===== src/rtl/uio_bus_arbiter.sv =====
// rtl/uio_bus_arbiter.sv - round-robin owner arbitration of the shared uio pad bank with turnaround gaps
// Optional UIO_ARB_PRIO_EN: requester 0 wins every arbitration and preempts other owners.
module uio_bus_arbiter #(
  parameter int NREQ     = 4,
  parameter int WIDTH    = 8,
  parameter int MAX_HOLD = 16,
  parameter int TURN     = 1
) (
  input  logic                    clock,
  input  logic                    reset,
  input  logic [NREQ-1:0]         io_req,
  input  logic [NREQ-1:0]         io_dir,
  input  logic [NREQ*WIDTH-1:0]   io_wdata,
  output logic [NREQ-1:0]         io_gnt,
  output logic [WIDTH-1:0]        io_rdata,
  output logic                    io_busy,
  input  logic [WIDTH-1:0]        io_uio_in,
  output logic [WIDTH-1:0]        io_uio_out,
  output logic [WIDTH-1:0]        io_uio_oe
);

  localparam int IW = (NREQ > 1) ? $clog2(NREQ) : 1;
  localparam int HW = $clog2(MAX_HOLD + 1);
  localparam int TW = $clog2(TURN + 1);
  localparam logic [HW-1:0] HOLD_LAST = HW'(MAX_HOLD - 1);
  localparam logic [TW-1:0] TURN_LAST = TW'(TURN - 1);
  localparam logic [IW-1:0] LAST_RST  = IW'(NREQ - 1);
  localparam logic [NREQ-1:0] ONE     = {{(NREQ-1){1'b0}}, 1'b1};

  typedef enum logic [1:0] {S_IDLE, S_GRANT, S_TURN} state_t;

  state_t           r_state;
  logic [NREQ-1:0]  r_gnt;
  logic [IW-1:0]    r_last;
  logic             r_dir_lat;
  logic [HW-1:0]    r_hold_cnt;
  logic [TW-1:0]    r_turn_cnt;
  logic [WIDTH-1:0] r_rdata;

  logic [IW-1:0]    w_idx;
  logic [IW-1:0]    w_winner;
  logic             w_any;
  logic             w_arb_now;
  logic             w_release;
  logic [WIDTH-1:0] w_sel;
`ifdef UIO_ARB_PRIO_EN
  logic             w_prio;
`endif

  // Circular search from last+1; iterating downward leaves the nearest requester in w_winner.
  always_comb begin
    w_any    = |io_req;
    w_winner = '0;
    w_idx    = '0;
    for (int k = NREQ; k >= 1; k--) begin
      w_idx = IW'((int'(r_last) + k) % NREQ);
      if (io_req[w_idx]) w_winner = w_idx;
    end
`ifdef UIO_ARB_PRIO_EN
    w_prio = io_req[0];
    if (io_req[0]) w_winner = '0;
`endif
  end

  always_comb begin
    w_release = !(|(io_req & r_gnt)) ||
                ((r_hold_cnt == HOLD_LAST) && (|(io_req & ~r_gnt)));
`ifdef UIO_ARB_PRIO_EN
    w_release = w_release || (io_req[0] && !r_gnt[0]);
`endif
  end

  assign w_arb_now = (r_state == S_IDLE) ||
                     ((r_state == S_TURN) && (r_turn_cnt == TURN_LAST));

  always_ff @(posedge clock or posedge reset) begin
    if (reset) begin
      r_state    <= S_IDLE;
      r_gnt      <= '0;
      r_last     <= LAST_RST;
      r_dir_lat  <= 1'b0;
      r_hold_cnt <= '0;
      r_turn_cnt <= '0;
      r_rdata    <= '0;
    end else if (r_state == S_GRANT) begin
      if (!r_dir_lat) r_rdata <= io_uio_in;
      if (w_release) begin
        r_state    <= S_TURN;
        r_gnt      <= '0;
        r_dir_lat  <= 1'b0;
        r_turn_cnt <= '0;
      end else if (r_hold_cnt != HOLD_LAST) begin
        r_hold_cnt <= r_hold_cnt + HW'(1);
      end
    end else if (w_arb_now) begin
      if (w_any) begin
        r_state    <= S_GRANT;
        r_gnt      <= ONE << w_winner;
        r_dir_lat  <= io_dir[w_winner];
        r_hold_cnt <= '0;
`ifdef UIO_ARB_PRIO_EN
        if (!w_prio) r_last <= w_winner;
`else
        r_last     <= w_winner;
`endif
      end else begin
        r_state <= S_IDLE;
      end
    end else begin
      r_turn_cnt <= r_turn_cnt + TW'(1);
    end
  end

  // Pad data follows the grant register directly so it is valid in the first owned cycle.
  always_comb begin
    w_sel = '0;
    for (int i = 0; i < NREQ; i++) begin
      if (r_gnt[i]) w_sel = w_sel | io_wdata[i*WIDTH +: WIDTH];
    end
  end

  assign io_uio_out = r_dir_lat ? w_sel : '0;
  assign io_uio_oe  = (r_dir_lat && (|r_gnt)) ? '1 : '0;
  assign io_gnt     = r_gnt;
  assign io_rdata   = r_rdata;
  assign io_busy    = (r_state != S_IDLE);

endmodule

===== config.mk =====
export PLATFORM = ihp-sg13g2
export DESIGN_NAME = uio_bus_arbiter
export DESIGN_NICKNAME = d
export VERILOG_FILES = /design/src/rtl/uio_bus_arbiter.sv
export SDC_FILE = /design/constraint.sdc
export NUM_CORES = 1
export LEC_CHECK = 0
export BUFFER_PORTS_ARGS = -buffer_cell sg13g2_buf_4
export CAP_MARGIN = 20
export CORE_ASPECT_RATIO = 0.8
export CORE_MARGIN = 18
export CORE_UTILIZATION = 25
export CTS_CLUSTER_SIZE = 8
export DETAILED_ROUTE_END_ITERATION = 8
export PLACE_DENSITY = 0.53
export SYNTH_ARGS = -nofsm -noshare
export SYNTH_HDL_FRONTEND = slang
export SYNTH_SLANG_ARGS = --single-unit
export TNS_END_PERCENT = 100

===== constraint.sdc =====
create_clock -name clock -period 1.05 [get_ports clock]
set_input_delay 0.21 -clock clock [delete_from_list [all_inputs] [get_ports clock]]
set_output_delay 0.21 -clock clock [all_outputs]
set_load 0.1 [all_outputs]

==> impl_metrics.toml, run 1 <==
[critical_path]
cp_max_fo = 8
path_delay_family = "buffers and inverters"
required_ns = 0.84
crit_top_cell = "buf_8"
crit_chain = "buf_8, nor4_2, nor2_2, buf_8, buf_16"
path_class = "flop to output port"
worstSetupStartpointType = "flop"
crit_buf_inv = 3
crit_arrival_ns = 0.90
crit_slowest_cell = "dfrbpq_2"
slowest_delay_ns = 0.20
cp-end-kind = "output port"

[clock_network]
root_buffer = "buf_4"
insertion_delay_ns = 0.19
cts_buffers = 5
clk_path_buf_depth = 2
clk_pin_slew_ns = 0.05
htreeDepth = 2
cts_tree = "done"
cts.sinks = 23

[logic_synthesis]
ys.flop_type = "dfrbpq_1"
yosys-top-cells-area = "dfrbpq_1, mux2_1, a22oi_1"
synth.distinct_cells = 27
synthCells = 148
yosys.area.top_type = "dfrbpq_1"
synthesis.nets = 198
yosys_register_bits = 23
synth_common_cells = "dfrbpq_1, a22oi_1, a21oi_1, mux2_1, o21ai_1"
syn-cell-area_mm2 = 0.00244
synth_top_area_frac = 0.462
syn_avg_cell_area_um2 = 16.5
ys_seq_area_frac = 0.462
yosysWarningCount = 1
yosysMostFrequentCell = "dfrbpq_1"

[routing]
vias = 1412
drc = 0
wl_per_cell_um = 26.5
dr.pass1.iters = 4
ant_nets = 0
wirelength_um = 6940
vias_per_cell = 5.39
first_iter_violations = 87

[timing]
max_slew.worst_pin.slew_ns = 0.225
hold_ws_ns = 0.206
finalMaxSlewViolations = 0
setup_ws_ns = -0.0649
finalCriticalPeriod_ns = 1.11
relSlewSlack = 0.910
final-hold-violation-count = 0
finalSetupViolCount = 17
fmax_ghz = 0.897
finalCritPeriodShare = 1.06
skew_ns = 0.00215
grt_setup_unrepaired = "yes"
drv_fanout = 0

[floorplanning]
io_pins = 79
core_mm2 = 0.00956
row_count = 23
die_width_um = 146
start_util = 0.255
die_h_um = 124
die-area_mm2 = 0.0182
n_tap_cell = 0

[place]
io_buffers = 78
routabilityCongestion = 0.531
hpwl_um = 5450
dpl.cell_count = 243

[grt]
track_usage = 0.0515
antenna_found_initial = 0
grt_max_degree = 9
grt_overflow = 0
grt_pass1_wl_um = 10600
grt_pass1_vias = 1589

[min_path]
hold_path_class = "input pin to flop"

[power_and_ir_drop]
p_total_mw = 6.65
p_leak_nw = 370
peakVddDrop_uv = 27800
power.density_mw_per_mm2 = 1500

[status]
status = "complete, but fails checks"
violations = "negative setup slack"

[finish]
area_growth_pct = 81.2
antenna_cells = 0
drive_gt1_frac = 0.481
fin_nets = 311
stdcell_count = 262

[run]
cap_viol_max_count = 0
[per-stage QoR]
step                       util  cell area (um^2)  setup TNS (ns)  setup WS (ns)
after global routing      0.463              4420           -2.48         -0.122
after global placement    0.393              3750          -0.318        -0.0552
after CTS                 0.451              4310          -0.758        -0.0761
after detailed placement  0.393              3750          -0.331        -0.0911
after floorplan               -              2650           -6.09         -0.439
final                     0.463              4420          -0.794        -0.0649
[worst register-to-register path, stage delays in order (launching register included)]
cell      delay (ns)
dfrbpq_2        0.20
buf_1           0.09
a22oi_1         0.13
a22oi_1         0.09
o21ai_1         0.15
buf_2           0.13
buf_1           0.08
mux2_1          0.08
[final timing paths]
path,start,to,slack [ns],cells past startpoint
max in group asynchronous,reset,io_gnt[2],0.50,3
max,io_gnt[0],io_uio_oe[7],-0.06,5
min in group asynchronous,reset,r_hold_cnt[1],0.26,2
min reg2reg,r_hold_cnt[4],r_hold_cnt[4],0.28,2
max reg2reg,io_gnt[0],r_hold_cnt[0],-0.01,7
min,io_uio_in[3],io_rdata[3],0.21,2
[cell type report]
type	count	area [um^2]
inverter	5	27.2
sequential	23	1130
clock buffer	7	87.1
multi-input combinational	108	1290
clock inverter	1	5.44
fill	557	5130
timing repair buffer	118	1880
[sequential cells by signal, indices dropped and copies added (netlist names)]
signal	cells
r_dir_lat	1
r_hold_cnt	5
r_state	2
io_gnt	4
io_rdata	8
r_last	2
r_turn_cnt	1
[cells by family (layout without fill, tap and decap cells)]
| group | Yosys count | in the layout | synth area share |
|---|---|---|---|
| simple gates | 42 | 42 | 0.155 |
| mux | 16 | 16 | 0.128 |
| flops | 23 | 23 | 0.462 |
| compound gates | 50 | 50 | 0.207 |
| buf+inv | 17 | 131 | 0.0476 |
[power breakdown]
part | switching, mW | internal, mW
Clock | 0.194 | 0.200
Combinational | 2.51 | 1.89
Sequential | 0.159 | 1.69
[what timing repair did]
| action | in CTS | in global routing |
|---|---|---|
| setup buffers | 7 | 4 |
| hold buffers | 0 | 0 |
| pin swaps | 3 | 13 |
| endpoints found under the hold margin | 0 | 0 |
| resized for setup | 40 | 12 |
| setup endpoints to repair | 17 | 39 |
[per-layer routing]
metal | global-route usage | share of wire | routed length, um
Metal4 | 0 | 0.0048 | 33
Metal2 | 0.128 | 0.54 | 3750
Metal3 | 0.0834 | 0.45 | 3160
Metal5 | 0 | 0 | 0
[layout by cell type (no fill, tap or decap), drive strengths merged]
master	netlist	final
buf	12	125
dfrbpq	23	23
a22oi	21	21
mux2	15	15
a21oi	14	14
o21ai	12	12
nor2	9	9
nand2b	7	7
inv	5	6
nor2b	6	6
nand2	6	6
nor3	3	3
or2	3	3
and3	3	3
a221oi	2	2
nor4	2	2
and2	2	2
nand3	1	1
mux4	1	1
a21o	1	1
Note: power is estimated with default switching activity, not from simulation.
==> run 2, diff against run 1 <==
--- a/config.mk
+++ b/config.mk
@@ -8,11 +8,10 @@
 export BUFFER_PORTS_ARGS = -buffer_cell sg13g2_buf_4
 export CAP_MARGIN = 20
 export CORE_ASPECT_RATIO = 0.8
-export CORE_MARGIN = 18
 export CORE_UTILIZATION = 25
 export CTS_CLUSTER_SIZE = 8
 export DETAILED_ROUTE_END_ITERATION = 8
-export PLACE_DENSITY = 0.53
+export PLACE_DENSITY = 0.51
 export SYNTH_ARGS = -nofsm -noshare
 export SYNTH_HDL_FRONTEND = slang
 export SYNTH_SLANG_ARGS = --single-unit
==> constraint.sdc (replaced) <==
create_clock -name clock -period 1.2 [get_ports clock]
set_input_delay 0.24 -clock clock [delete_from_list [all_inputs] [get_ports clock]]
set_output_delay 0.24 -clock clock [all_outputs]
set_load 0.1 [all_outputs]
==> run 2 against run 1 <==
Against the previous run: the run now ends clean; final area is 13% lower; wire length is 4.4% higher; critical path depth is 1 lower.
==> impl_metrics.toml, run 2 (same netlist as run 1, synthesis figures left out) <==
[power_and_ir_drop]
power.density_mw_per_mm2 = 1330
combinationalPowerShare = 0.610
p_leak_nw = 388
seqPwrFrac = 0.322
peakVddDrop_uv = 7510
swShare = 0.462
p_sw_mw = 2.37
pwr-share-clk = 0.068
p_int_mw = 2.75
p_total_mw = 5.12

[clock_network]
clk_path_buf_depth = 2
hold_buffers = 0
insertion_delay_ns = 0.19
htreeDepth = 2
cts_buffers = 5
cts.sinks = 23
clk_pin_slew_ns = 0.05
root_buffer = "buf_4"
cts_tree = "done"

[grt]
grt_overflow = 0
track_usage = 0.0543
grt_pass1_vias = 1530
antenna_found_initial = 0
grt_max_degree = 9
grt_pass1_wl_um = 10700

[place]
routabilityCongestion = 0.541
pre_cts_slack_ns = 0.0318
io_buffers = 78
hpwl_um = 5920
dpl.cell_count = 230

[routing]
first_iter_violations = 64
wirelength_um = 7250
ant_nets = 0
vias_per_cell = 5.95
wl_per_cell_um = 30.1
wl_metal3_um = 3430
metal2Wirelength_um = 3630
vias = 1435
dr_wl_metal4_um = 183
dr.pass1.iters = 4
drc = 0

[critical_path]
cp_max_fo = 8
slowest_delay_ns = 0.24
r2r_start = "r_hold_cnt[1]"
critPathLaunch = "io_gnt[3]"
worstSetupStartpointType = "flop"
crit_top_cell = "buf_4"
crit_arrival_ns = 0.91
path_delay_family = "buffers and inverters"
crit_buf_inv = 2
path_class = "flop to output port"
cp-end-kind = "output port"
required_ns = 0.96
reg2reg_depth = 6
crit_chain = "buf_4, a22oi_1, a21oi_1, buf_4"
path_depth = 4
crit_slowest_cell = "dfrbpq_2"

[min_path]
hold_path_class = "input pin to flop"
min_from = "io_uio_in[4]"
holdPathStages = 2

[finish]
stdcell_count = 241
fin_nets = 290
fin_util = 0.404
final_cell_mix = "buf_4, a22oi_1, dfrbpq_1"
area_growth_pct = 58.2
drive_gt1_frac = 0.452
largest_reg_flops = 8
final_common_cell = "buf_4"
antenna_cells = 0

[floorplanning]
io_pins = 79
die-area_mm2 = 0.0179
row_count = 23
n_tap_cell = 0
start_util = 0.255
die_width_um = 145
core_mm2 = 0.00956
die_h_um = 123

[timing]
final-hold-violation-count = 0
relSlewSlack = 0.902
max_slew.worst_pin.slew_ns = 0.247
finalCritPeriodShare = 0.955
setup_ws_ns = 0.0543
finalSetupViolCount = 0
grt_setup_unrepaired = "yes"
drv_fanout = 0
finalCriticalPeriod_ns = 1.15
fmax_ghz = 0.873
finalSetupTns_ns = 0
finalMaxSlewViolations = 0
skew_ns = 0.00915

[run]
cap_viol_max_count = 0

[status]
status = "complete, no violations"
==> run 2: path summary, 6_finish.rpt <==
kind / endpoint / slack (ns)
min in group asynchronous: r_state[1] / 0.40
worst min register to register: r_hold_cnt[4] / 0.29
max in group asynchronous: r_last[1] / 0.59
worst max register to register: r_turn_cnt / 0.12
worst max-delay path: io_uio_out[4] / 0.05
worst min-delay path: io_rdata[4] / 0.23
==> run 2: power groups by stage <==
stage | registers (mW) | logic, mW | clock network, mW
finish | 1.65 | 3.12 | 0.347
global route | 1.68 | 3.27 | 0.388
CTS | 1.67 | 3.02 | 0.361
detailed placement | 1.67 | 2.99 | 0
global placement | 1.68 | 2.99 | 0
floorplan | 2.21 | 1.90 | 0
==> run 2: area by class of cell <==
class	count	area [um^2]
Clock inverter	1	5.44
Timing Repair Buffer	97	1370
Clock buffer	7	87.1
Multi-Input combinational cell	108	1240
Inverter	5	27.2
Fill cell	602	5700
Sequential cell	23	1130
==> run 2: timing repair <==
item | 4_1_cts | 5_1_grt
pin swaps | 0 | 0
setup endpoints to repair | 8 | 21
resized for setup | 5 | 14
setup buffers | 0 | 3
==> run 2: routing by layer <==
layer,share of wire,up-vias,global-route usage
Metal1,-,743,-
Metal5,0,-,0
Metal2,0.50,670,0.127
Metal3,0.47,22,0.0942
Metal4,0.025,0,0
==> run 2: through the flow <==
stage	hold WS [ns]	instance area, um^2
after floorplan	0.253	2640
after global routing	0.216	3860
after CTS	0.228	3750
after global placement	0.273	3630
after detailed placement	0.273	3630
final	0.232	3860
==> run 3, diff against run 2 <==
--- a/config.mk
+++ b/config.mk
@@ -5,13 +5,14 @@
 export SDC_FILE = /design/constraint.sdc
 export NUM_CORES = 1
 export LEC_CHECK = 0
-export BUFFER_PORTS_ARGS = -buffer_cell sg13g2_buf_4
 export CAP_MARGIN = 20
 export CORE_ASPECT_RATIO = 0.8
 export CORE_UTILIZATION = 25
 export CTS_CLUSTER_SIZE = 8
 export DETAILED_ROUTE_END_ITERATION = 8
-export PLACE_DENSITY = 0.51
+export DONT_BUFFER_PORTS = 1
+export GPL_ROUTABILITY_DRIVEN = 0
+export PLACE_DENSITY = 0.42
 export SYNTH_ARGS = -nofsm -noshare
 export SYNTH_HDL_FRONTEND = slang
 export SYNTH_SLANG_ARGS = --single-unit
==> run 3 against run 2 <==
Against the previous run: power down 4.1%; sequential cell count unchanged; die area unchanged; global-route usage down 0.84 points; via count down 15%; worst setup slack better by 0.0053 ns; clock skew down 0.0047 ns; critical path depth unchanged; non-clock buffer count down 54; sequential power about the same; core utilization down 8.4 points; critical endpoint is now io_uio_out[6].
==> impl_metrics.toml, run 3 (same netlist as run 1, synthesis figures left out) <==
[power_and_ir_drop]
p_int_mw = 2.59
seqPwrFrac = 0.337
power.density_mw_per_mm2 = 1610
peakVddDrop_uv = 12400
p_sw_mw = 2.32
swShare = 0.473
p_leak_nw = 426
pwr-share-clk = 0.067
combinationalPowerShare = 0.596

[grt]
grt_pass1_wl_um = 9140
antenna_found_initial = 0
grt_max_degree = 9
track_usage = 0.0458
grt_overflow = 0
grt_pass1_vias = 1299

[critical_path]
worstSetupStartpointType = "flop"
crit_slowest_cell = "dfrbpq_2"
reg2reg_depth = 6
path_depth = 4
crit_arrival_ns = 0.90
slowest_delay_ns = 0.24
cp_max_fo = 7
required_ns = 0.96
path_delay_family = "buffers and inverters"
crit_chain = "buf_4, a22oi_1, a21oi_1, buf_8"
crit_buf_inv = 2
cp-end-kind = "output port"
path_class = "flop to output port"

[routing]
first_iter_violations = 44
vias_per_cell = 6.60
dr.pass1.iters = 4
wl_metal3_um = 3000
drc = 0
wl_per_cell_um = 33.5
dr_wl_metal4_um = 135
metal2Wirelength_um = 3060
wirelength_um = 6200
vias = 1221
ant_nets = 0

[timing]
finalSetupViolCount = 0
relSlewSlack = 0.897
drv_fanout = 0
max_slew.worst_pin.slew_ns = 0.259
finalSetupTns_ns = 0
finalCriticalPeriod_ns = 1.14
skew_ns = 0.00446
setup_ws_ns = 0.0596
final-hold-violation-count = 0
finalMaxSlewViolations = 0
finalCritPeriodShare = 0.950
fmax_ghz = 0.877

[finish]
area_growth_pct = 25.2
fin_nets = 236
antenna_cells = 0
fin_util = 0.320
multi_input_area_mm2 = 0.00122
final_cell_mix = "a22oi_1, dfrbpq_1, mux2_1"
final_common_cell = "a22oi_1"
drive_gt1_frac = 0.270
largest_reg_flops = 8
seq_area_mm2 = 0.00113
n_fill_cell = 639
stdcell_count = 185
final_area_mm2 = 0.00306

[min_path]
holdPathStages = 1
hold_path_class = "input pin to flop"

[floorplanning]
n_tap_cell = 0
row_count = 23
die-area_mm2 = 0.0179
die_width_um = 145
die_h_um = 123
core_mm2 = 0.00956
io_pins = 79
start_util = 0.255

[status]
status = "complete, no violations"

[place]
hpwl_um = 5060
place_area_mm2 = 0.00284
pre_cts_slack_ns = 0.0758
dpl.cell_count = 173
io_buffers = 0

[clock_network]
insertion_delay_ns = 0.19
clk_pin_slew_ns = 0.05
cts.sinks = 23
cts_tree = "done"
root_buffer = "buf_4"
htreeDepth = 2
cts_buffers = 5
clk_path_buf_depth = 2

[run]
cap_viol_max_count = 0
## run 3: cell count changes in the layout (fill, tap and decap cells not counted), moves of 2 or more
cell     delta
buf_4      -69
buf_8       +4
a21oi_2     -2
buf_2       +7
a21oi_1     +2
## run 3: what timing repair did
action,4_1_cts,5_1_grt
endpoints found under the setup margin,6,7
pin swaps,0,0
setup buffers,0,6
gates resized for setup,5,13
hold buffers,0,0
## run 3: power by group through the flow
| stage | logic (mW) | clock network (mW) | registers, mW |
|---|---|---|---|
| 5_1_grt | 3.06 | 0.360 | 1.70 |
| 3_5_place_dp | 2.81 | 0 | 1.67 |
| 2_1_floorplan | 1.90 | 0 | 2.21 |
| 3_3_place_gp | 2.78 | 0 | 1.66 |
| 4_1_cts | 2.82 | 0.337 | 1.66 |
| 6_report | 2.92 | 0.330 | 1.66 |
## run 3: metal layers
metal / global-route usage / part of all wire / up-vias
Metal1: - / - / 633
Metal2: 0.106 / 0.49 / 572
Metal3: 0.0781 / 0.48 / 16
Metal4: 0.00310 / 0.022 / 0
Metal5: 0 / 0 / -
## run 3: path summary, 6_finish.rpt
| path | start | endpoint | slack, ns |
|---|---|---|---|
| hold reg to reg | r_hold_cnt[4] | r_hold_cnt[4] | 0.28 |
| max in group asynchronous | reset | r_dir_lat | 0.63 |
| setup / recovery | io_gnt[3] | io_uio_out[6] | 0.06 |
| setup reg to reg | r_hold_cnt[0] | r_dir_lat | 0.09 |
| min in group asynchronous | reset | io_rdata[7] | 0.29 |
| hold / removal | io_uio_in[2] | io_rdata[2] | 0.17 |
## run 3: per-stage QoR
step | hold WS, ns | power [mW]
detailed placement | 0.272 | 4.48
CTS | 0.162 | 4.82
global route | 0.152 | 5.11
floorplan | 0.253 | 4.11
finish | 0.170 | 4.91
global placement | 0.275 | 4.44
## run 3: final cells by class
| cell class | count | area share |
|---|---|---|
| Sequential cell | 23 | 0.371 |
| Timing Repair Buffer | 43 | 0.194 |
| Multi-Input combinational cell | 108 | 0.400 |
| Inverter | 5 | 0.00950 |
| Clock inverter | 1 | 0.00178 |
| Clock buffer | 5 | 0.0238 |
